[config.mk]
export PLATFORM = asap7
export DESIGN_NAME = tx_completion_notifier
export DESIGN_NICKNAME = d
export VERILOG_FILES = /design/src/rtl/tx_completion_notifier.sv
export SDC_FILE = /design/constraint.sdc
export NUM_CORES = 1
export LEC_CHECK = 0
export ABC_AREA = 1
export BUFFER_PORTS_ARGS = -buffer_cell BUFx2_ASAP7_75t_R
export CAP_MARGIN = 0
export CORE_MARGIN = 1
export CORE_UTILIZATION = 30
export CORNER = TC
export CTS_CLUSTER_SIZE = 40
export DETAILED_ROUTE_END_ITERATION = 10
export HOLD_SLACK_MARGIN = 6.0
export PLACE_DENSITY = 0.47
export SYNTH_ARGS = -nofsm -noshare
export SYNTH_HDL_FRONTEND = slang
export SYNTH_SLANG_ARGS = --single-unit
[constraint.sdc]
# times in ps, capacitances in fF
create_clock -name trn_clk -period 355 [get_ports trn_clk]
set_input_delay 17.75 -clock trn_clk [delete_from_list [all_inputs] [get_ports trn_clk]]
set_output_delay 17.75 -clock trn_clk [all_outputs]
set_load 2 [all_outputs]
[src/rtl/tx_completion_notifier.sv]
// Reports released huge pages to the host with a single 64-bit-address MWr TLP
// carrying the running free count and the mask of pages freed since the last report.
module tx_completion_notifier #(
  parameter logic [7:0] TLP_TAG = 8'h00,
  parameter logic [2:0] TLP_TC  = 3'b000
) (
  input  logic        trn_clk,
  input  logic        reset_n,
  input  logic [63:0] completed_buffer_address,
  input  logic        huge_page_free_1,
  input  logic        huge_page_free_2,
  input  logic [15:0] cfg_completer_id,
  output logic        tx_req,
  input  logic        tx_grant,
  output logic        tx_busy,
  output logic [63:0] trn_td,
  output logic [7:0]  trn_trem_n,
  output logic        trn_tsof_n,
  output logic        trn_teof_n,
  output logic        trn_tsrc_rdy_n,
  input  logic        trn_tdst_rdy_n,
  input  logic [5:0]  trn_tbuf_av
);

  typedef enum logic [2:0] {StIdle, StReq, StH0, StH1, StD} state_e;

  state_e      state_q, state_d;
  logic [1:0]  pending_q, pending_d;
  logic [1:0]  mask_q, mask_d;
  logic [63:0] addr_q, addr_d;
  logic [31:0] free_count_q, free_count_d;
  logic        tx_req_q, tx_req_d;
  logic        tx_busy_q, tx_busy_d;
  logic [63:0] td_q, td_d;
  logic        sof_n_q, sof_n_d;
  logic        eof_n_q, eof_n_d;
  logic        src_rdy_n_q, src_rdy_n_d;
  logic        snapshot;
  logic        accept;

  // Host reads these dwords little-endian.
  function automatic logic [31:0] bswap32(input logic [31:0] x);
    return {x[7:0], x[15:8], x[23:16], x[31:24]};
  endfunction

  assign accept = !src_rdy_n_q && !trn_tdst_rdy_n;

  always_comb begin
    state_d      = state_q;
    pending_d    = pending_q;
    mask_d       = mask_q;
    addr_d       = addr_q;
    free_count_d = free_count_q;
    tx_req_d     = tx_req_q;
    tx_busy_d    = tx_busy_q;
    td_d         = td_q;
    sof_n_d      = sof_n_q;
    eof_n_d      = eof_n_q;
    src_rdy_n_d  = src_rdy_n_q;
    snapshot     = 1'b0;

    unique case (state_q)
      StIdle: begin
        if ((pending_q != 2'b00) && (completed_buffer_address != 64'd0)) begin
          tx_req_d = 1'b1;
          state_d  = StReq;
        end
      end
      StReq: begin
        if (tx_grant && (trn_tbuf_av != 6'd0)) begin
          snapshot     = 1'b1;
          mask_d       = pending_q;
          addr_d       = completed_buffer_address;
          free_count_d = free_count_q + 32'(pending_q[0]) + 32'(pending_q[1]);
          tx_busy_d    = 1'b1;
          td_d         = {1'b0, 7'b11_00000, 1'b0, TLP_TC, 4'b0000, 1'b0, 1'b0, 2'b00, 2'b00,
                          10'd2, cfg_completer_id, TLP_TAG, 4'hF, 4'hF};
          sof_n_d      = 1'b0;
          src_rdy_n_d  = 1'b0;
          state_d      = StH0;
        end
      end
      StH0: begin
        if (accept) begin
          td_d    = {addr_q[63:32], addr_q[31:2], 2'b00};
          sof_n_d = 1'b1;
          state_d = StH1;
        end
      end
      StH1: begin
        if (accept) begin
          td_d    = {bswap32(free_count_q), bswap32({30'd0, mask_q})};
          eof_n_d = 1'b0;
          state_d = StD;
        end
      end
      StD: begin
        if (accept) begin
          td_d        = 64'd0;
          eof_n_d     = 1'b1;
          src_rdy_n_d = 1'b1;
          tx_req_d    = 1'b0;
          tx_busy_d   = 1'b0;
          state_d     = StIdle;
        end
      end
      default: state_d = StIdle;
    endcase

    // A pulse landing on the snapshot edge must survive the clear.
    if (snapshot) pending_d = 2'b00;
    pending_d = pending_d | {huge_page_free_2, huge_page_free_1};
  end

  always_ff @(posedge trn_clk or negedge reset_n) begin
    if (!reset_n) begin
      state_q      <= StIdle;
      pending_q    <= 2'b00;
      mask_q       <= 2'b00;
      addr_q       <= 64'd0;
      free_count_q <= 32'd0;
      tx_req_q     <= 1'b0;
      tx_busy_q    <= 1'b0;
      td_q         <= 64'd0;
      sof_n_q      <= 1'b1;
      eof_n_q      <= 1'b1;
      src_rdy_n_q  <= 1'b1;
    end else begin
      state_q      <= state_d;
      pending_q    <= pending_d;
      mask_q       <= mask_d;
      addr_q       <= addr_d;
      free_count_q <= free_count_d;
      tx_req_q     <= tx_req_d;
      tx_busy_q    <= tx_busy_d;
      td_q         <= td_d;
      sof_n_q      <= sof_n_d;
      eof_n_q      <= eof_n_d;
      src_rdy_n_q  <= src_rdy_n_d;
    end
  end

  assign tx_req         = tx_req_q;
  assign tx_busy        = tx_busy_q;
  assign trn_td         = td_q;
  assign trn_trem_n     = 8'h00;
  assign trn_tsof_n     = sof_n_q;
  assign trn_teof_n     = eof_n_q;
  assign trn_tsrc_rdy_n = src_rdy_n_q;

endmodule
## Word level (Yosys, flattened, before mapping)

Index checks and enable logic that the tools add are counted.

| operators by class | value |
|---|---|
| multiplexer cells | 24 |
| add/sub/neg operators | 2 |
| bitwise operators | 1 |
| reduce and logical (&&, ||, !) cells | 21 |
| eq/ne operators | 9 |

Operator list:

| kind | count |
|---|---|
| $mux 64 | 4 |
| $pmux 64 s4 | 1 |
| $add 32x1->32 | 2 |
| $reduce_bool 64->1 | 1 |
| $mux 3 | 5 |
| $pmux 3 s5 | 1 |
| $reduce_and 3->1 | 4 |
| $ne 2x2->1 const B | 5 |
| $pmux 1 s2 | 5 |
| $reduce_and 5->1 | 2 |
| $reduce_bool 2->1 | 5 |
| $mux 1 | 7 |
| $eq 3x2->1 const B | 2 |
| $reduce_bool 6->1 | 1 |
| $reduce_bool 4->1 | 1 |
| $eq 3x1->1 const B | 1 |
| $eq 3x3->1 const B | 1 |
| $logic_and 1x1->1 | 3 |
| $logic_not 3->1 | 1 |
| $logic_not 1->1 | 2 |
| $mux 2 | 1 |
| $or 2x2->2 | 1 |
| $reduce_and 2->1 | 1 |

| word-level totals | value |
|---|---|
| bits in registers | 172 |
| input bits | 92 |
| output and inout port bits | 77 |
| word-level logic and storage cells | 68 |

## Logic depth before layout (Yosys ltp)

Gate-level depths: netlist of run 1.

| logic depth | value |
|---|---|
| word-level depth | 6 |
| depth in mapped cells | 10 |
| depth with buffers taken out | 10 |

## Least setup slack after synthesis of run 1

No wires, ideal clock.

| timing path | value |
|---|---|
| path kind | register to register |
| start point | register state_q[2] |
| end point | register td_q[57] (netlist: trn_td[57]) |
| required time | 329.8 ps |
| setup slack | 42.3 ps |
| stages on the path, launching flop included | 11 |
| arrival | 287.5 ps |
| cell sequence | DFFASRHQNx1 INVx2 AND3x1 AO21x1 BUFx3 AOI21x1 NAND2x1 BUFx6f BUFx12f NAND2x1 OAI21x1 |

| on the way | value |
|---|---|
| longest elaborated chain between the ends | 3 |

Ends and longest elaborated chain:

| what | RTL line | text |
|---|---|---|
| start, declared | 27 | `state_e state_q, state_d;` |
| start signal, assigned | 117 | `state_q <= StIdle;` |
| start signal, assigned | 129 | `state_q <= state_d;` |
| $eq 3x3->1, or another cell as far along | 62 | `unique case (state_q)` |
| $reduce_bool 4->1 (no line) or $ne 2x2->1 (tied branches) | -- |  |
| $reduce_and 5->1 (no line) | -- |  |
| end signal, assigned | 136 | `td_q <= td_d;` |
| end, declared | 34 | `logic [63:0] td_q, td_d;` |

Parallel ways exist; a longest one is shown, timed or not.
A chain may end at the register's enable or synchronous reset.

## Worst setup path after layout of run 1

| timing path | value |
|---|---|
| start point | register state_q[1] |
| end point | register td_q[27] (netlist: trn_td[27]) |

The elaborated chain is that of the path after synthesis.

==> impl_metrics.xml, run 1 <==
<?xml version="1.0" encoding="UTF-8"?>
<metrics>
  <group name="run_status">
    <metric name="run_status" unit="">complete, no violations</metric>
  </group>
  <group name="synth">
    <metric name="synth_top_area_share" unit="%">48.20</metric>
    <metric name="synth.yosys.warnings" unit="">1</metric>
    <metric name="synth_flop_cell" unit="">DFFASRHQNx1</metric>
    <metric name="fraction_of_the_mapped_netlist_area_in_simple_logic_gates" unit="%">21.97</metric>
    <metric name="synth.top_cells.by_count" unit="">DFFASRHQNx1, NOR2x1, INVx1, NAND2x1, AO21x1</metric>
    <metric name="synth-seq-cells" unit="">169</metric>
    <metric name="post_synth_num_cell_types" unit="">32</metric>
    <metric name="yosys.area_share.adder" unit="%">0.1536</metric>
    <metric name="synth_comb_area_leader" unit="">simple AND/OR/NAND/NOR gates</metric>
    <metric name="yosys-top-cells-area" unit="">DFFASRHQNx1, NOR2x1, NAND2x1</metric>
    <metric name="post_synthesis_cell_area" unit="um2">132.9</metric>
    <metric name="synth_cells" unit="">924</metric>
    <metric name="post_synth.cell_area_avg" unit="um2">0.1439</metric>
    <metric name="synth_top_cell_by_area" unit="">DFFASRHQNx1</metric>
    <metric name="synth_most_common_cell" unit="">DFFASRHQNx1</metric>
    <metric name="synthesized_area_fraction_occupied_by_xor_and_xnor_cells" unit="%">2.534</metric>
    <metric name="synth_compound_gate_area_share" unit="%">18.72</metric>
    <metric name="async_reset_ff_share" unit="%">100.0</metric>
    <metric name="yosysSeqAreaShare" unit="%">48.20</metric>
  </group>
  <group name="routing">
    <metric name="m4RoutedLength" unit="um">217</metric>
    <metric name="wl_m2" unit="um">1402</metric>
    <metric name="final_antenna_net_count" unit="">0</metric>
    <metric name="detailroute.via_count" unit="">10132</metric>
    <metric name="first_iter_violations" unit="">180</metric>
    <metric name="wl_m3" unit="um">1592</metric>
    <metric name="dr.pass1.iters" unit="">4</metric>
    <metric name="drt-wirelength-per-cell" unit="um">1.874</metric>
    <metric name="totalWireLength" unit="um">3304</metric>
    <metric name="vias_per_cell" unit="">5.747</metric>
    <metric name="detail_route.drc_violations" unit="">0</metric>
  </group>
  <group name="final_layout">
    <metric name="area_delta_synth_final" unit="%">39.43</metric>
    <metric name="final_cell_area" unit="um2">185.3</metric>
    <metric name="share_of_layout_cells_above_drive_strength_1" unit="%">39.90</metric>
    <metric name="layout.core_utilization" unit="%">42.44</metric>
    <metric name="finish.net_count" unit="">1691</metric>
    <metric name="num_antenna_cells" unit="">0</metric>
    <metric name="fill_cells" unit="">2297</metric>
  </group>
  <group name="pwr">
    <metric name="p_comb_share" unit="%">53.8</metric>
    <metric name="p_leak" unit="nW">129.5</metric>
    <metric name="cellPowerDensity" unit="mW/mm2">17190</metric>
    <metric name="p_switching" unit="mW">1.274</metric>
    <metric name="p_int" unit="mW">1.912</metric>
    <metric name="proportion_of_total_power_due_to_net_switching" unit="%">39.99</metric>
    <metric name="vdd_drop_max" unit="V">0.009702</metric>
    <metric name="power.clock.fraction" unit="%">14.9</metric>
    <metric name="power_frac_seq" unit="%">31.4</metric>
  </group>
  <group name="placement">
    <metric name="buffer_ports.inserted" unit="">160</metric>
    <metric name="gp_routability_congestion" unit="">0.5388</metric>
    <metric name="hpwlAfterDp" unit="um">2288</metric>
    <metric name="placed_cell_area" unit="um2">155.5</metric>
  </group>
  <group name="setup_path">
    <metric name="r2r.worst_path.cells" unit="">9</metric>
    <metric name="arrival" unit="ps">425</metric>
    <metric name="critical_path_required" unit="ps">425</metric>
    <metric name="timing.rr.end" unit="">trn_td[27]</metric>
    <metric name="cpMostUsedCell" unit="">NAND2x1</metric>
    <metric name="timing.critical_path.from_type" unit="">flip-flop</metric>
    <metric name="critical_path.endpoint_type" unit="">flip-flop</metric>
    <metric name="crit_path_max_fanout" unit="">55</metric>
    <metric name="cpMaxStageDelayCell" unit="">DFFASRHQNx1</metric>
    <metric name="critical_path_type" unit="">reg -&gt; reg</metric>
    <metric name="worst_r2r_startpoint" unit="">state_q[1]</metric>
    <metric name="reg2reg_setup_slack" unit="ps">0.2</metric>
    <metric name="timing.critical_path.slowest_cell_delay" unit="ps">76</metric>
    <metric name="path_cells" unit="">AND3x1 &gt; AO21x1 &gt; INVx1 &gt; NAND2x1 &gt; NAND2x1 &gt; BUFx24 &gt; NAND2x1 &gt; OAI21x1 &gt; BUFx2</metric>
  </group>
  <group name="die">
    <metric name="fp-row-count" unit="">77</metric>
    <metric name="start_util" unit="%">30.44</metric>
    <metric name="dieHeight" unit="um">23.05</metric>
    <metric name="core_area" unit="um2">436.7</metric>
    <metric name="ioPinCount" unit="">169</metric>
    <metric name="floorplan.die_area" unit="um2">531.3</metric>
    <metric name="chipWidth" unit="um">23.05</metric>
  </group>
  <group name="clock_network">
    <metric name="tritoncts.num_buffers" unit="">17</metric>
    <metric name="clkLatencyLatePin" unit="ps">93</metric>
    <metric name="numClockSinks" unit="">169</metric>
    <metric name="cts_buffer_depth" unit="">2</metric>
    <metric name="cts_tree" unit="">built</metric>
    <metric name="cts.reportedPaths.clkPinSlew" unit="ps">16</metric>
    <metric name="cts.htree.levels" unit="">4</metric>
    <metric name="clock_tree.root_cell" unit="">BUFx4</metric>
  </group>
  <group name="sta">
    <metric name="final-max-slew-violation-count" unit="">0</metric>
    <metric name="worstMarginPinSlew" unit="ps">194.8</metric>
    <metric name="finalCriticalPeriod" unit="ps">354.8</metric>
    <metric name="fin_worst_skew" unit="ps">8.373</metric>
    <metric name="setup_viol" unit="">0</metric>
    <metric name="hold_viol" unit="">0</metric>
    <metric name="setup_tns" unit="ps">0</metric>
    <metric name="max_slew_margin" unit="%">39.12</metric>
    <metric name="timing.hold.ws" unit="ps">12.05</metric>
    <metric name="timing.final.crit_share" unit="%">99.94</metric>
    <metric name="fmax" unit="MHz">2819</metric>
  </group>
  <group name="global_route">
    <metric name="pin_count_of_the_biggest_net_entering_global_routing" unit="">88</metric>
    <metric name="grt_pass1_vias" unit="">9571</metric>
    <metric name="grtUsageTotal" unit="%">7.734</metric>
    <metric name="global_route_total_overflow" unit="">0</metric>
    <metric name="global_route_wire_length_before_repair" unit="um">5093</metric>
  </group>
  <group name="flow_run">
    <metric name="number_of_max_cap_violations" unit="">0</metric>
  </group>
  <group name="hold_path">
    <metric name="worstHoldPathType" unit="">in -&gt; reg</metric>
    <metric name="hold-path-endpoint" unit="">trn_td[17]</metric>
    <metric name="holdPathStages" unit="">7</metric>
    <metric name="worstHoldStart" unit="">cfg_completer_id[1]</metric>
  </group>
</metrics>
-- routing by layer --
metal  vias up  track usage, %  part of all wire, %
M2        5577           18.01                   42
M4         100           2.698                  6.6
M1        4071               -                    -
M5           0           2.020                  2.8
M6           0               0                    0
M7           -               0                    0
M3         384           15.23                   48
-- cells in the final DEF (no fill, tap or decap), types with 29 or more instances in the layout --
cell type	netlist	layout
DFFASRHQNx1	169	169
AO21x1	76	76
TIEHIx1	1	169
NAND2x1	114	114
OAI21x1	64	64
NOR2x1	157	157
BUFx2	35	496
INVx1	140	139
OA22x2	29	29
-- how the worst max path moves through the flow --
| stage | from | to | slack (ps) | cells after the start |
|---|---|---|---|---|
| finish | state_q[1] | trn_td[27] | 0.2 | 9 |
| global route | state_q[1] | trn_td[27] | -0.2 | 9 |
| CTS | state_q[0] | addr_q[27] | 15 | 8 |
| detailed placement | state_q[1] | trn_td[45] | 28 | 9 |
| global placement | state_q[1] | trn_td[44] | 31 | 9 |
| floorplan | state_q[2] | trn_td[57] | 42 | 10 |
-- through the flow --
stage               total power, mW  std cells  setup WS, ps
finish                        3.186       1763        0.2246
global route                  3.331       1763       -0.2500
CTS                           3.195       1710         15.09
detailed placement            2.473       1394         27.68
global placement              2.471       1394         31.11
floorplan                     2.234       1099         42.30
-- sequential cells by signal, indices dropped and copies added (netlist names), 2 cells and up --
signal        count
pending_q         2
trn_td           63
mask_q            2
free_count_q     32
state_q           3
addr_q           62
-- area by class of cell --
type	instances	area, um2	area share, %
sequential	169	64.06	34.57
multi-input combinational	562	57.66	31.11
timing repair buffer	528	40.15	21.66
tie	177	7.742	4.177
inverter	143	6.328	3.414
tap	154	4.491	2.423
clock buffer	24	4.447	2.399
clock inverter	6	0.4520	0.2439
-- repair_timing --
item / in CTS / in global routing
setup buffers: 0 / 3
hold buffers: 286 / 50
setup endpoints to repair: 0 / 36
endpoints found under the hold margin: 184 / 50
-- worst max-delay path: cells and delay by family (launching register included) --
kind	cells	cell delay, ps
flip-flops	1	76
AO/OA/AOI/OAI	2	50
AND/OR/NAND/NOR	4	90
buffers and inverters	3	83
-- cells by family after synthesis --
family	count (synthesis)
AOI/OAI and AO/OA	221
xor gates and xnor gates	21
adders and majority gates	1
buffers and inverters	191
DFF	169
other	2
and+or+nand+nor	319
-- power groups by stage --
stage	clock, mW	sequential [mW]	combinational, mW
finish	0.473	1.00	1.71
global route	0.503	1.01	1.81
CTS	0.484	1.00	1.71
detailed placement	0	1.01	1.46
global placement	0	1.01	1.46
floorplan	0	0.996	1.24
Power figures use the tool's default switching activity.
==> inputs of run 2 (changes only) <==
BUFFER_PORTS_ARGS = -buffer_cell BUFx4_ASAP7_75t_R   (was -buffer_cell BUFx2_ASAP7_75t_R)
==> run 2 against run 1 <==
Against the previous run: the flow now finishes with violations (negative setup slack); first-iteration DRC count is 6.7% lower; count of clock-buffer cells in the layout shrank 1; combinational power is 4% higher; global-route usage decreased by 0.084 points; sequential power is essentially flat; die area did not move; sequential share of layout area down 0.76 points; via count is 0.44% lower; sequential cell count unchanged; non-clock buffer count decreased by 5; critical path depth decreased by 1; critical path type unchanged; largest cell class unchanged; largest power group unchanged; highest routed layer unchanged.
==> impl_metrics.xml, run 2 (same netlist as run 1, synthesis figures left out) <==
<?xml version="1.0" encoding="UTF-8"?>
<metrics>
  <group name="run_status">
    <metric name="run_status" unit="">finished, violations left</metric>
    <metric name="violations" unit="">negative setup slack</metric>
  </group>
  <group name="clock_network">
    <metric name="cts_tree" unit="">built</metric>
    <metric name="clkLatencyLatePin" unit="ps">91</metric>
    <metric name="cts.reportedPaths.clkPinSlew" unit="ps">18</metric>
    <metric name="tritoncts.num_buffers" unit="">17</metric>
    <metric name="clock_tree.root_cell" unit="">BUFx4</metric>
    <metric name="cts.htree.levels" unit="">4</metric>
    <metric name="numClockSinks" unit="">169</metric>
    <metric name="cts_buffer_depth" unit="">2</metric>
  </group>
  <group name="final_layout">
    <metric name="final_cell_area" unit="um2">189.5</metric>
    <metric name="final_common_cell" unit="">BUFx2</metric>
    <metric name="share_of_layout_cells_above_drive_strength_1" unit="%">39.81</metric>
    <metric name="largest_register_ff_count" unit="">63</metric>
    <metric name="area_delta_synth_final" unit="%">42.56</metric>
    <metric name="fill_cells" unit="">2355</metric>
    <metric name="num_antenna_cells" unit="">0</metric>
    <metric name="layout_common_cells" unit="">BUFx2, DFFASRHQNx1, TIEHIx1, BUFx4, NOR2x1</metric>
    <metric name="finish.net_count" unit="">1686</metric>
  </group>
  <group name="die">
    <metric name="fp-row-count" unit="">77</metric>
    <metric name="dieHeight" unit="um">23.05</metric>
    <metric name="floorplan.die_area" unit="um2">531.3</metric>
    <metric name="ioPinCount" unit="">169</metric>
    <metric name="core_area" unit="um2">436.7</metric>
    <metric name="start_util" unit="%">30.44</metric>
    <metric name="chipWidth" unit="um">23.05</metric>
  </group>
  <group name="routing">
    <metric name="wl_m2" unit="um">1423</metric>
    <metric name="dr.pass1.iters" unit="">3</metric>
    <metric name="m4RoutedLength" unit="um">210</metric>
    <metric name="final_antenna_net_count" unit="">0</metric>
    <metric name="totalWireLength" unit="um">3286</metric>
    <metric name="detailroute.via_count" unit="">10087</metric>
    <metric name="wl_m3" unit="um">1560</metric>
    <metric name="detail_route.drc_violations" unit="">0</metric>
    <metric name="first_iter_violations" unit="">168</metric>
    <metric name="highest_layer" unit="">M5</metric>
    <metric name="drt-wirelength-per-cell" unit="um">1.868</metric>
    <metric name="vias_per_cell" unit="">5.735</metric>
  </group>
  <group name="setup_path">
    <metric name="timing.rr.end" unit="">addr_q[53]</metric>
    <metric name="worst_r2r_startpoint" unit="">state_q[0]</metric>
    <metric name="crit_path_max_fanout" unit="">106</metric>
    <metric name="critical_path.endpoint_type" unit="">flip-flop</metric>
    <metric name="r2r.worst_path.cells" unit="">8</metric>
    <metric name="critical_path_required" unit="ps">438</metric>
    <metric name="reg2reg_setup_slack" unit="ps">-10</metric>
    <metric name="critical_path_type" unit="">reg -&gt; reg</metric>
    <metric name="timing.critical_path.from_type" unit="">flip-flop</metric>
    <metric name="arrival" unit="ps">448</metric>
  </group>
  <group name="sta">
    <metric name="max_slew_margin" unit="%">44.05</metric>
    <metric name="hold_viol" unit="">0</metric>
    <metric name="timing.final.crit_share" unit="%">102.7</metric>
    <metric name="finalCriticalPeriod" unit="ps">364.7</metric>
    <metric name="worstMarginPinSlew" unit="ps">179.0</metric>
    <metric name="setup_viol" unit="">12</metric>
    <metric name="timing.hold.ws" unit="ps">19.72</metric>
    <metric name="worst_slack" unit="ps">-9.673</metric>
    <metric name="fmax" unit="MHz">2742</metric>
    <metric name="final-max-slew-violation-count" unit="">0</metric>
    <metric name="fin_worst_skew" unit="ps">6.368</metric>
  </group>
  <group name="hold_path">
    <metric name="worstHoldPathType" unit="">in -&gt; reg</metric>
    <metric name="hold-path-endpoint" unit="">trn_td[31]</metric>
    <metric name="worstHoldStart" unit="">cfg_completer_id[15]</metric>
    <metric name="holdPathStages" unit="">7</metric>
  </group>
  <group name="placement">
    <metric name="buffer_ports.inserted" unit="">160</metric>
    <metric name="gp_routability_congestion" unit="">0.5483</metric>
    <metric name="hpwlAfterDp" unit="um">2294</metric>
    <metric name="placed_cell_area" unit="um2">160.1</metric>
  </group>
  <group name="pwr">
    <metric name="p_leak" unit="nW">138.5</metric>
    <metric name="cellPowerDensity" unit="mW/mm2">17230</metric>
    <metric name="vdd_drop_max" unit="V">0.006774</metric>
  </group>
  <group name="global_route">
    <metric name="grtUsageTotal" unit="%">7.650</metric>
    <metric name="global_route_total_overflow" unit="">0</metric>
    <metric name="grt_pass1_vias" unit="">9446</metric>
    <metric name="pin_count_of_the_biggest_net_entering_global_routing" unit="">107</metric>
    <metric name="global_route_wire_length_before_repair" unit="um">5030</metric>
  </group>
  <group name="flow_run">
    <metric name="number_of_max_cap_violations" unit="">0</metric>
  </group>
</metrics>
==> run 2: cell count changes in the layout (fill, tap and decap cells not counted), sizes merged <==
| cell | before | now |
|---|---|---|
| BUF | 552 | 546 |
| INV | 149 | 151 |
==> run 2: cell type report <==
class	instances	area (um2)	area share, %
flip-flops and latches	169	64.06	33.81
multi-input cells	562	57.72	30.46
repair buffers	523	43.93	23.18
tie cells	177	7.742	4.086
inverters	143	6.328	3.339
clock buffers	23	4.534	2.393
well taps	154	4.491	2.370
clock inverters	8	0.6853	0.3616
==> run 2: timing repair <==
| item | in CTS | in global routing |
|---|---|---|
| setup endpoints to repair | 0 | 18 |
| endpoints found under the hold margin | 228 | 44 |
| setup buffers | 0 | 1 |
| hold buffers | 286 | 44 |
| resized for setup | 0 | 2 |
==> run 2: how the worst max path moves through the flow <==
stage,startpoint,endpoint,slack [ps],depth (start not counted)
global placement,state_q[2],trn_td[27],33,10
detailed placement,state_q[2],trn_td[27],31,10
floorplan,state_q[2],trn_td[57],42,10
finish,state_q[0],addr_q[53],-10,8
CTS,state_q[2],trn_td[30],13,11
global route,state_q[0],addr_q[53],-11,8
==> run 2: metal layers <==
layer	up-vias	GRT usage, %
M4	100	2.873
M5	0	2.020
M6	0	0
M2	5568	17.86
M1	4062	-
M3	357	14.84
M7	-	0
==> run 2: critical path, stage by stage (launching register included) <==
cell	delay, ps
DFFASRHQNx1	78
INVx2	21
AND3x1	30
INVx1	20
NOR2x2	30
BUFx24	44
NOR2x1	30
AO21x1	27
BUFx2	20
==> run 2: power breakdown <==
part	total (mW)	switching, mW	internal (mW)
Combinational	1.77	0.913	0.853
Clock	0.499	0.226	0.273
Sequential	1.00	0.146	0.854
Total	3.27	1.28	1.98
==> run 2: metrics by stage <==
step	cells	power (mW)	TNS [ps]	util [%]	setup slack (ps)
after detailed placement	1397	2.532	0	36.65	30.65
after global placement	1397	2.529	0	36.65	32.56
after global routing	1759	3.412	-79.09	43.39	-11.37
after CTS	1714	3.278	0	42.62	13.06
final	1759	3.265	-57.09	43.39	-9.673
after floorplan	1099	2.234	0	-	42.30
==> inputs of run 3 (changes only) <==
CTS_BUF_LIST = BUFx4_ASAP7_75t_R BUFx8_ASAP7_75t_R   (was unset)
==> run 3 against run 2 <==
Against the previous run: combinational power is essentially flat; clock skew shrank 0.66 ps; clock power shrank 18%; maximum frequency grew 1.2%; non-clock buffer count shrank 2; sequential cell count is the same; sequential power is essentially flat; the flow still finishes with violations (negative setup slack); via count grew 0.68%; worst setup slack gained 4.2 ps; count of clock-buffer cells in the layout shrank 4; critical path type unchanged.
==> impl_metrics.xml, run 3 (same netlist as run 1, synthesis figures left out) <==
<?xml version="1.0" encoding="UTF-8"?>
<metrics>
  <group name="final_layout">
    <metric name="layout_common_cells" unit="">BUFx2, DFFASRHQNx1, TIEHIx1, BUFx4, NOR2x1</metric>
    <metric name="final_cell_area" unit="um2">188.3</metric>
    <metric name="final_common_cell" unit="">BUFx2</metric>
    <metric name="finish.net_count" unit="">1684</metric>
    <metric name="stdcell_count" unit="">1757</metric>
    <metric name="area_delta_synth_final" unit="%">41.66</metric>
    <metric name="largest_register_ff_count" unit="">63</metric>
    <metric name="num_antenna_cells" unit="">0</metric>
    <metric name="share_of_layout_cells_above_drive_strength_1" unit="%">39.74</metric>
  </group>
  <group name="placement">
    <metric name="hpwlAfterDp" unit="um">2294</metric>
    <metric name="gp_routability_congestion" unit="">0.5483</metric>
    <metric name="placement.setup.worst_slack" unit="ps">30.65</metric>
    <metric name="buffer_ports.inserted" unit="">160</metric>
    <metric name="dpl.cell_count" unit="">1397</metric>
    <metric name="placed_cell_area" unit="um2">160.1</metric>
  </group>
  <group name="routing">
    <metric name="totalWireLength" unit="um">3294</metric>
    <metric name="first_iter_violations" unit="">170</metric>
    <metric name="m4RoutedLength" unit="um">213</metric>
    <metric name="wl_m2" unit="um">1418</metric>
    <metric name="vias_per_cell" unit="">5.780</metric>
    <metric name="detailroute.via_count" unit="">10156</metric>
    <metric name="final_antenna_net_count" unit="">0</metric>
    <metric name="dr.pass1.iters" unit="">3</metric>
    <metric name="detail_route.drc_violations" unit="">0</metric>
    <metric name="wl_m3" unit="um">1568</metric>
    <metric name="drt-wirelength-per-cell" unit="um">1.875</metric>
  </group>
  <group name="run_status">
    <metric name="run_status" unit="">finished, violations left</metric>
    <metric name="violations" unit="">negative setup slack</metric>
  </group>
  <group name="global_route">
    <metric name="grt_pass1_vias" unit="">9444</metric>
    <metric name="global_route_total_overflow" unit="">0</metric>
    <metric name="global_route_wire_length_before_repair" unit="um">5041</metric>
    <metric name="grtUsageTotal" unit="%">7.674</metric>
    <metric name="pin_count_of_the_biggest_net_entering_global_routing" unit="">107</metric>
  </group>
  <group name="clock_network">
    <metric name="numClockSinks" unit="">169</metric>
    <metric name="cts_tree" unit="">built</metric>
    <metric name="cts_buffer_depth" unit="">2</metric>
    <metric name="cts.htree.levels" unit="">4</metric>
    <metric name="clkLatencyLatePin" unit="ps">86</metric>
    <metric name="tritoncts.num_buffers" unit="">17</metric>
    <metric name="cts.reportedPaths.clkPinSlew" unit="ps">20</metric>
    <metric name="clock_tree.root_cell" unit="">BUFx4</metric>
  </group>
  <group name="sta">
    <metric name="fin_worst_skew" unit="ps">5.708</metric>
    <metric name="worstMarginPinSlew" unit="ps">170.4</metric>
    <metric name="worst_slack" unit="ps">-5.519</metric>
    <metric name="fmax" unit="MHz">2774</metric>
    <metric name="final-max-slew-violation-count" unit="">0</metric>
    <metric name="setup_viol" unit="">8</metric>
    <metric name="hold_viol" unit="">0</metric>
    <metric name="timing.final.crit_share" unit="%">101.6</metric>
    <metric name="max_slew_margin" unit="%">46.74</metric>
    <metric name="finalCriticalPeriod" unit="ps">360.5</metric>
  </group>
  <group name="die">
    <metric name="floorplan.die_area" unit="um2">531.3</metric>
    <metric name="ioPinCount" unit="">169</metric>
    <metric name="start_util" unit="%">30.44</metric>
    <metric name="chipWidth" unit="um">23.05</metric>
    <metric name="dieHeight" unit="um">23.05</metric>
    <metric name="core_area" unit="um2">436.7</metric>
    <metric name="fp-row-count" unit="">77</metric>
  </group>
  <group name="pwr">
    <metric name="vdd_drop_max" unit="V">0.006582</metric>
    <metric name="cellPowerDensity" unit="mW/mm2">16820</metric>
    <metric name="p_leak" unit="nW">136.2</metric>
  </group>
  <group name="flow_run">
    <metric name="number_of_max_cap_violations" unit="">0</metric>
  </group>
  <group name="setup_path">
    <metric name="arrival" unit="ps">441</metric>
    <metric name="critical_path_required" unit="ps">435</metric>
    <metric name="path_cells" unit="">INVx2 &gt; AND3x1 &gt; INVx1 &gt; NOR2x2 &gt; BUFx24 &gt; NOR2x1 &gt; AO21x1 &gt; BUFx2</metric>
    <metric name="critical_path_type" unit="">reg -&gt; reg</metric>
    <metric name="critical_path.endpoint_type" unit="">flip-flop</metric>
    <metric name="timing.critical_path.from_type" unit="">flip-flop</metric>
    <metric name="cpMaxStageDelayCell" unit="">DFFASRHQNx1</metric>
    <metric name="crit_path_max_fanout" unit="">106</metric>
    <metric name="timing.critical_path.slowest_cell_delay" unit="ps">78</metric>
  </group>
  <group name="hold_path">
    <metric name="worstHoldPathType" unit="">in -&gt; reg</metric>
  </group>
</metrics>
[run 3: changes by cell type in the layout (fill, tap and decap cells not counted), sizes merged]
| cell | before | now |
|---|---|---|
| INV | 151 | 155 |
| BUF | 546 | 540 |
[run 3: final cells by class]
| type | instances | area [um2] |
|---|---|---|
| flip-flops and latches | 169 | 64.06 |
| tie cells | 177 | 7.742 |
| inverters | 143 | 6.328 |
| multi-input cells | 562 | 57.72 |
| clock inverters | 12 | 0.9185 |
| well taps | 154 | 4.491 |
| clock buffers | 19 | 3.251 |
| fillers | 2365 | 248.4 |
| repair buffers | 521 | 43.78 |
[run 3: path summary, 6_finish.rpt]
kind	startpoint	slack, ps	cells past startpoint	end
hold reg to reg	addr_q[11]	55	1	trn_td[11]
min in group asynchronous	reset_n	24	6	addr_q[38]
hold / removal	tx_grant	18	6	state_q[1]
setup reg to reg	state_q[0]	-6	8	addr_q[53]
max in group asynchronous	reset_n	221	6	trn_tsof_n
setup / recovery	state_q[0]	-6	8	addr_q[53]
[run 3: worst max-delay path, delay by kind of cell, from the launching register on]
family / cells / cell delay (ps)
DFF: 1 / 78
AOI/OAI and AO/OA: 1 / 27
buffers and inverters: 4 / 106
and+or+nand+nor: 3 / 89
[run 3: through the flow]
stage               utilization (%)  total power [mW]  setup TNS (ps)  hold slack (ps)
floorplan                         -             2.234               0           -8.918
global placement              36.65             2.529               0            31.63
detailed placement            36.65             2.532               0            29.85
CTS                           42.38             3.180               0            4.262
global route                  43.12             3.313          -68.12            7.881
finish                        43.12             3.167          -18.89            17.69
[run 3: layer usage]
layer  track usage, %  part of all wire, %
M2              17.82                   43
M3              14.90                   48
M4              2.764                  6.5
M5              2.239                  2.8
M6                  0                    0
M7                  0                    0
[run 3: repair_timing]
item / CTS / global route
hold endpoints to repair: 190 / 55
endpoints found under the setup margin: 0 / 18
resized for setup: 0 / 2
hold buffers: 286 / 42
setup buffers: 0 / 1
[run 3: power breakdown]
| group | internal (mW) | switching [mW] | total, mW |
|---|---|---|---|
| sequential | 0.853 | 0.146 | 0.999 |
| clock | 0.189 | 0.218 | 0.407 |
| combinational | 0.849 | 0.912 | 1.76 |
| total | 1.89 | 1.28 | 3.17 |
